### config.mk
export PLATFORM = ihp-sg13g2
export DESIGN_NAME = seven_segment_scanner
export DESIGN_NICKNAME = d
export VERILOG_FILES = /design/src/rtl/seven_segment_pkg.sv /design/src/rtl/binary_to_bcd.sv /design/src/rtl/seven_segment_scanner.sv
export SDC_FILE = /design/constraint.sdc
export NUM_CORES = 1
export LEC_CHECK = 0
export ABC_AREA = 1
export BUFFER_PORTS_ARGS = -buffer_cell sg13g2_buf_4
export CORE_UTILIZATION = 60
export CTS_CLUSTER_DIAMETER = 30
export DETAILED_ROUTE_END_ITERATION = 16
export PLACE_DENSITY_LB_ADDON = 0.15
export SYNTH_ARGS = -nofsm -noshare
export SYNTH_HDL_FRONTEND = slang
export SYNTH_SLANG_ARGS = --single-unit
### constraint.sdc
create_clock -name clock -period 3 [get_ports clock]
set_clock_uncertainty 0.1 [all_clocks]
set_input_delay 0.45 -clock clock [delete_from_list [all_inputs] [get_ports clock]]
set_output_delay 0.45 -clock clock [all_outputs]
set_load 0.01 [all_outputs]
### src/rtl/seven_segment_pkg.sv
// Shared glyphs, digit-index type and enable constants for the seven-segment scanner.
// Segment order is {dp,g,f,e,d,c,b,a}, active-low.
package seven_segment_pkg;

   localparam int unsigned SEG_W   = 8;
   localparam int unsigned EN_W    = 4;
   localparam int unsigned VALUE_W = 8;
   localparam int unsigned NIB_W   = 4;

   localparam logic [SEG_W-1:0] SEG_0     = 8'hC0;
   localparam logic [SEG_W-1:0] SEG_1     = 8'hF9;
   localparam logic [SEG_W-1:0] SEG_2     = 8'hA4;
   localparam logic [SEG_W-1:0] SEG_3     = 8'hB0;
   localparam logic [SEG_W-1:0] SEG_4     = 8'h99;
   localparam logic [SEG_W-1:0] SEG_5     = 8'h92;
   localparam logic [SEG_W-1:0] SEG_6     = 8'h82;
   localparam logic [SEG_W-1:0] SEG_7     = 8'hF8;
   localparam logic [SEG_W-1:0] SEG_8     = 8'h80;
   localparam logic [SEG_W-1:0] SEG_9     = 8'h90;
   localparam logic [SEG_W-1:0] SEG_A     = 8'h88;
   localparam logic [SEG_W-1:0] SEG_B     = 8'h83;
   localparam logic [SEG_W-1:0] SEG_C     = 8'hC6;
   localparam logic [SEG_W-1:0] SEG_D     = 8'hA1;
   localparam logic [SEG_W-1:0] SEG_E     = 8'h86;
   localparam logic [SEG_W-1:0] SEG_F     = 8'h8E;
   localparam logic [SEG_W-1:0] SEG_BLANK = 8'hFF;

   localparam logic [EN_W-1:0]  ALL_OFF   = 4'hF;

   typedef logic [1:0] digit_idx_t;

   typedef enum logic [1:0] {
      BCD_IDLE,
      BCD_SHIFT,
      BCD_DONE
   } bcd_state_t;

   // Hex glyph for one nibble; b and d are lowercase.
   function automatic logic [SEG_W-1:0] seg_glyph(input logic [NIB_W-1:0] nib);
      logic [SEG_W-1:0] g;
      case (nib)
         4'h0:    g = SEG_0;
         4'h1:    g = SEG_1;
         4'h2:    g = SEG_2;
         4'h3:    g = SEG_3;
         4'h4:    g = SEG_4;
         4'h5:    g = SEG_5;
         4'h6:    g = SEG_6;
         4'h7:    g = SEG_7;
         4'h8:    g = SEG_8;
         4'h9:    g = SEG_9;
         4'hA:    g = SEG_A;
         4'hB:    g = SEG_B;
         4'hC:    g = SEG_C;
         4'hD:    g = SEG_D;
         4'hE:    g = SEG_E;
         default: g = SEG_F;
      endcase
      return g;
   endfunction

   // Active-low one-cold enable; bit 0 is the rightmost digit.
   function automatic logic [EN_W-1:0] digit_enable(input digit_idx_t idx);
      logic [EN_W-1:0] e;
      case (idx)
         2'd0:    e = 4'b1110;
         2'd1:    e = 4'b1101;
         2'd2:    e = 4'b1011;
         default: e = 4'b0111;
      endcase
      return e;
   endfunction

endpackage

### src/rtl/binary_to_bcd.sv
// Iterative double-dabble: 8 shift cycles then a done cycle; done stays high until the next start.
// Only built when SEVEN_SEGMENT_BCD_EN is defined.
`ifdef SEVEN_SEGMENT_BCD_EN
module binary_to_bcd
   import seven_segment_pkg::*;
(
   input  logic               clock,
   input  logic               resetN,
   input  logic               start,
   input  logic [VALUE_W-1:0] binary,
   output logic               done,
   output logic [NIB_W-1:0]   ones,
   output logic [NIB_W-1:0]   tens,
   output logic [NIB_W-1:0]   hundreds
);

   localparam int unsigned BCD_W = 3 * NIB_W;
   localparam int unsigned CNT_W = 3;

   bcd_state_t         r_state;
   bcd_state_t         w_state_nxt;
   logic [VALUE_W-1:0] r_bin;
   logic [BCD_W-1:0]   r_bcd;
   logic [CNT_W-1:0]   r_cnt;
   logic               r_done;
   logic               w_load;
   logic               w_shift;
   logic               w_finish;
   logic [BCD_W-1:0]   w_adj;

   always_ff @(posedge clock or negedge resetN) begin
      if (!resetN) r_state <= BCD_IDLE;
      else         r_state <= w_state_nxt;
   end

   always_comb begin
      w_state_nxt = r_state;
      w_load      = 1'b0;
      w_shift     = 1'b0;
      w_finish    = 1'b0;
      case (r_state)
         BCD_IDLE: begin
            if (start) begin
               w_load      = 1'b1;
               w_state_nxt = BCD_SHIFT;
            end
         end
         BCD_SHIFT: begin
            w_shift = 1'b1;
            if (r_cnt == CNT_W'(7)) w_state_nxt = BCD_DONE;
         end
         BCD_DONE: begin
            w_finish    = 1'b1;
            w_state_nxt = BCD_IDLE;
         end
         default: w_state_nxt = BCD_IDLE;
      endcase
   end

   // Add-3 correction on every BCD digit that is 5 or more, ahead of the shift.
   always_comb begin
      w_adj = r_bcd;
      for (int i = 0; i < 3; i++) begin
         if (r_bcd[i*NIB_W +: NIB_W] >= NIB_W'(5))
            w_adj[i*NIB_W +: NIB_W] = r_bcd[i*NIB_W +: NIB_W] + NIB_W'(3);
      end
   end

   always_ff @(posedge clock or negedge resetN) begin
      if (!resetN) begin
         r_bin  <= '0;
         r_bcd  <= '0;
         r_cnt  <= '0;
         r_done <= 1'b0;
      end else if (w_load) begin
         r_bin  <= binary;
         r_bcd  <= '0;
         r_cnt  <= '0;
         r_done <= 1'b0;
      end else if (w_shift) begin
         {r_bcd, r_bin} <= {w_adj[BCD_W-2:0], r_bin, 1'b0};
         r_cnt          <= r_cnt + CNT_W'(1);
      end else if (w_finish) begin
         r_done <= 1'b1;
      end
   end

   assign done     = r_done;
   assign ones     = r_bcd[0 +: NIB_W];
   assign tens     = r_bcd[NIB_W +: NIB_W];
   assign hundreds = r_bcd[2*NIB_W +: NIB_W];

endmodule
`endif

### src/rtl/seven_segment_scanner.sv
// Frame-synchronous value commit and 4-digit multiplexed scan for the seven-segment display.
// Define SEVEN_SEGMENT_BCD_EN for decimal display with leading-zero blanking; default is hex.
module seven_segment_scanner
   import seven_segment_pkg::*;
#(
   parameter int unsigned TICK_DIV = 100000
) (
   input  logic               clock,
   input  logic               resetN,
   input  logic [VALUE_W-1:0] value,
   input  logic               valueValid,
   output logic               valueReady,
   output logic [VALUE_W-1:0] leds,
   output logic [SEG_W-1:0]   sevenSegmentData,
   output logic [EN_W-1:0]    sevenSegmentEnable,
   output logic               busy
);

   localparam int unsigned   PW        = $clog2(TICK_DIV);
   localparam logic [PW-1:0] PRESC_MAX = PW'(TICK_DIV - 1);

   logic [PW-1:0]      r_presc;
   digit_idx_t         r_idx;
   logic [VALUE_W-1:0] r_shadow;
   logic               r_busy;
   logic               r_ready;
   logic [VALUE_W-1:0] r_leds;
   logic [SEG_W-1:0]   r_seg;
   logic [EN_W-1:0]    r_en;

   logic               w_tick;
   logic               w_boundary;
   logic               w_accept;
   logic               w_result_ok;
   logic               w_commit;
   logic               w_blank;
   logic [SEG_W-1:0]   w_glyph;

   assign w_tick     = (r_presc == PRESC_MAX);
   assign w_boundary = w_tick && (r_idx == 2'd3);
   assign w_accept   = valueValid && r_ready;
   assign w_commit   = r_busy && w_result_ok && w_boundary;

`ifdef SEVEN_SEGMENT_BCD_EN
   logic [NIB_W-1:0] r_ones;
   logic [NIB_W-1:0] r_tens;
   logic [NIB_W-1:0] r_hund;
   logic             w_done;
   logic [NIB_W-1:0] w_ones;
   logic [NIB_W-1:0] w_tens;
   logic [NIB_W-1:0] w_hund;

   binary_to_bcd u_bcd (
      .clock    (clock),
      .resetN   (resetN),
      .start    (w_accept),
      .binary   (value),
      .done     (w_done),
      .ones     (w_ones),
      .tens     (w_tens),
      .hundreds (w_hund)
   );

   assign w_result_ok = w_done;

   always_ff @(posedge clock or negedge resetN) begin
      if (!resetN) begin
         r_ones <= '0;
         r_tens <= '0;
         r_hund <= '0;
      end else if (w_commit) begin
         r_ones <= w_ones;
         r_tens <= w_tens;
         r_hund <= w_hund;
      end
   end

   // Hundreds blank when zero; tens blank only when hundreds is blank too.
   always_comb begin
      w_blank = 1'b1;
      w_glyph = SEG_BLANK;
      case (r_idx)
         2'd0: begin
            w_blank = 1'b0;
            w_glyph = seg_glyph(r_ones);
         end
         2'd1: begin
            w_blank = (r_hund == '0) && (r_tens == '0);
            w_glyph = seg_glyph(r_tens);
         end
         2'd2: begin
            w_blank = (r_hund == '0);
            w_glyph = seg_glyph(r_hund);
         end
         default: ;
      endcase
   end
`else
   logic [VALUE_W-1:0] r_disp;

   // The shadow register is stable from the cycle after capture.
   assign w_result_ok = 1'b1;

   always_ff @(posedge clock or negedge resetN) begin
      if (!resetN)       r_disp <= '0;
      else if (w_commit) r_disp <= r_shadow;
   end

   always_comb begin
      w_blank = 1'b1;
      w_glyph = SEG_BLANK;
      case (r_idx)
         2'd0: begin
            w_blank = 1'b0;
            w_glyph = seg_glyph(r_disp[3:0]);
         end
         2'd1: begin
            w_blank = 1'b0;
            w_glyph = seg_glyph(r_disp[7:4]);
         end
         default: ;
      endcase
   end
`endif

   // Slot timing, handshake and pin drive; a tick blanks the pins for one cycle before the next digit.
   always_ff @(posedge clock or negedge resetN) begin
      if (!resetN) begin
         r_presc  <= '0;
         r_idx    <= '0;
         r_shadow <= '0;
         r_busy   <= 1'b0;
         r_ready  <= 1'b1;
         r_leds   <= '0;
         r_seg    <= SEG_BLANK;
         r_en     <= ALL_OFF;
      end else begin
         r_presc <= w_tick ? '0 : r_presc + PW'(1);
         if (w_tick) r_idx <= r_idx + 2'd1;

         if (w_accept) begin
            r_shadow <= value;
            r_busy   <= 1'b1;
            r_ready  <= 1'b0;
         end else if (w_commit) begin
            r_leds  <= r_shadow;
            r_busy  <= 1'b0;
            r_ready <= 1'b1;
         end

         r_seg <= (w_tick || w_blank) ? SEG_BLANK : w_glyph;
         r_en  <= (w_tick || w_blank) ? ALL_OFF : digit_enable(r_idx);
      end
   end

   assign valueReady         = r_ready;
   assign busy               = r_busy;
   assign leds               = r_leds;
   assign sevenSegmentData   = r_seg;
   assign sevenSegmentEnable = r_en;

endmodule

==> results.json <==
{
  "antenna_left": 0,
  "cp.arrival_ns": 1.70,
  "htreeDepth": 3,
  "rsz0062_at_grt": "false",
  "start_util_pct": 61.4,
  "postCtsHoldBufs": 0,
  "die-height_um": 123,
  "hold_depth": 1,
  "ys_ff_latch": 54,
  "combinationalPowerShare_pct": 2.1,
  "fin_crit_ns": 1.68,
  "drc_errors": 0,
  "cp_max_fo": 7,
  "io_buffer_count": 29,
  "status": "complete, no violations",
  "drv_fanout": 0,
  "fill_cells": 376,
  "cts_buffer_depth": 2,
  "clk_latency_ns": 0.23,
  "clock_power_share_pct": 20.4,
  "critPathTopFamily": "simple AND/OR/NAND/NOR gates",
  "cts-resized-gates": 0,
  "cpMaxStageDelayCell": "nand4_1",
  "cts.sink_count": 54,
  "reg2reg_depth": 8,
  "fmax_ghz": 0.594,
  "syn_inst": 304,
  "grt_pass1_vias": 1994,
  "seq_area_um2": 2650,
  "core-area_um2": 7640,
  "synth.avg_cell_area_um2": 15.4,
  "setup_viol": 0,
  "cp_common_cell": "nor3_2",
  "grt_pass1_wl_mm": 11.2,
  "ys_warn_count": 1,
  "p_seq_share_pct": 77.5,
  "viasPerCell": 5.72,
  "fin_tns_setup_ns": 0,
  "nNetsFinal": 363,
  "powerDensity_nw_per_um2": 231,
  "drt_iter0_drc": 79,
  "die-area_um2": 15200,
  "antenna_found_initial": 0,
  "synth_seq_area_share_pct": 56.4,
  "path_buf_inv": 0,
  "slowest_delay_ns": 0.26,
  "multi_input_area_um2": 1650,
  "drv_cap": 0,
  "die_w_um": 123,
  "path_cells": "nand3_1 -> nor3_2 -> nand4_1 -> nor3_2 -> nand4_1 -> nor3_2 -> nor2_1 -> nor2_2",
  "end_kind": "flop",
  "layout-drive-gt1-share_pct": 13.4,
  "root_buffer": "buf_4",
  "synthesis.area_um2": 4690,
  "crit_required_ns": 3.01,
  "power.total_mw": 1.23,
  "p_leak_nw": 175,
  "fin_crit_sh_pct": 56.1,
  "clk_pin_slew_worst_paths_ns": 0.05,
  "grt_max_degree": 9,
  "worst-path-stages": 8,
  "grt_use_total_pct": 6.45,
  "num_vias": 2015,
  "hpwl_mm": 5.28,
  "tightest_slew_ns": 0.248,
  "cts_inserted_buffers": 9,
  "cp-start-kind": "flop",
  "routabilityCongestion": 0.489,
  "syn_to_final_growth_pct": 13.1,
  "drt_wl_total_mm": 6.76,
  "hold_class": "reg -> reg",
  "rows": 23,
  "cts_tree": "done",
  "path_class": "reg -> reg",
  "power_switching_mw": 0.154,
  "sw_frac_of_total_pct": 12.6,
  "postCtsSetupBuffers": 0,
  "diodes": 0,
  "intPower_mw": 1.07,
  "hold_viol_final": 0,
  "max-vdd-ir-drop_mv": 2.01,
  "finalMaxSlewViolations": 0,
  "routedWlPerCell_um": 19.2,
  "dr.pass1.iters": 4,
  "pin_count": 33,
  "well_tap_count": 0,
  "grt_overflow": 0,
  "max_slew_margin_pct": 90.1,
  "synth.distinct_cells": 26
}
[kinds of logic (layout without fill, tap and decap cells)]
family | Yosys count | count (layout) | share of synthesized area (%)
compound gates | 57 | 57 | 11.1
xor+xnor | 9 | 9 | 2.79
buf+inv | 66 | 112 | 8.17
flops | 54 | 54 | 56.4
other cells | 1 | 3 | 0.155
simple gates | 117 | 117 | 21.4
[power by group through the flow]
stage                     combinational [mW]  sequential (mW)  clock (mW)
after floorplan                      0.00666            0.962           0
after global placement                0.0251            0.962           0
after detailed placement              0.0252            0.962           0
after CTS                             0.0254            0.949       0.260
after global routing                  0.0283            0.948       0.285
final                                 0.0252            0.950       0.250
[flip-flops by register name, summed over array words and instances (netlist names)]
signal              count
sevenSegmentEnable      2
r_disp                  8
r_presc                17
busy                    1
sevenSegmentData        7
valueReady              1
r_idx                   2
leds                    8
r_shadow                8
[cell usage after synthesis]
master / instances / area share (%)
buf_4: 1 / 0.31
inv_1: 57 / 6.6
nand4_1: 6 / 1.4
buf_1: 7 / 1.1
and2_1: 3 / 0.58
xnor2_1: 7 / 2.2
tiehi: 1 / 0.15
dfrbpq_1: 54 / 56
inv_2: 1 / 0.15
nand2_1: 41 / 6.3
nor2_1: 31 / 4.8
nand3_1: 9 / 1.7
nor3_1: 10 / 1.9
nor2_2: 1 / 0.23
or3_1: 1 / 0.27
o21ai_1: 40 / 7.7
nor4_1: 4 / 0.93
nand3b_1: 1 / 0.27
nor3_2: 5 / 1.7
nand2b_1: 1 / 0.19
nand2_2: 2 / 0.46
nor2b_1: 1 / 0.19
a21oi_1: 16 / 3.1
a21o_1: 1 / 0.27
xor2_1: 2 / 0.62
and3_1: 1 / 0.27
[per-layer routing]
layer	part of all wire [%]	wire (µm)	GRT usage, %
Metal5	0	0	0
Metal4	2.2	146	0
Metal3	48	3270	11.1
Metal2	49	3340	15.2
[through the flow]
stage / hold slack (ns) / area (µm²) / util (%) / std cells / worst slack (ns)
2_1_floorplan: 0.159 / 4700 / - / 306 / 1.60
3_3_place_gp: 0.170 / 5160 / 67.6 / 341 / 1.42
3_5_place_dp: 0.177 / 5160 / 67.6 / 341 / 1.32
4_1_cts: 0.197 / 5300 / 69.4 / 352 / 1.32
5_1_grt: 0.205 / 5300 / 69.4 / 352 / 1.16
6_report: 0.191 / 5300 / 69.4 / 352 / 1.32
[cells in the final DEF, fill, tap and decap left out, drive strengths merged, types with 2 or more instances in the layout]
master / netlist / layout
o21ai: 40 / 40
nand2: 43 / 43
nor3: 15 / 15
buf: 8 / 52
dfrbpq: 54 / 54
xnor2: 7 / 7
xor2: 2 / 2
inv: 58 / 60
nor4: 4 / 4
a21oi: 16 / 16
nand4: 6 / 6
tiehi: 1 / 3
nor2: 32 / 32
nand3: 9 / 9
and2: 3 / 3
[final cells by class]
type                    instances  share of cell area (%)
clock buffers                   9                    2.46
clock inverters                 2                   0.205
inverters                      58                    5.99
multi-input cells             183                    31.2
flip-flops and latches         54                    49.9
tie cells                       3                   0.411
repair buffers                 43                    9.86
[path summary, 6_finish.rpt]
path                                      start                     to  slack, ns
max in group asynchronous                resetN  r_presc[10]$_DFF_PN0_       1.73
hold / removal             r_presc[0]$_DFF_PN0_   r_presc[0]$_DFF_PN0_       0.19
setup / recovery           r_presc[0]$_DFF_PN0_  r_presc[16]$_DFF_PN0_       1.32
min in group asynchronous                resetN  r_disp[6]$_DFFE_PN0P_       0.32
setup reg to reg           r_presc[0]$_DFF_PN0_  r_presc[16]$_DFF_PN0_       1.32
hold reg to reg            r_presc[0]$_DFF_PN0_   r_presc[0]$_DFF_PN0_       0.19
(Power assumes the default switching activity.)
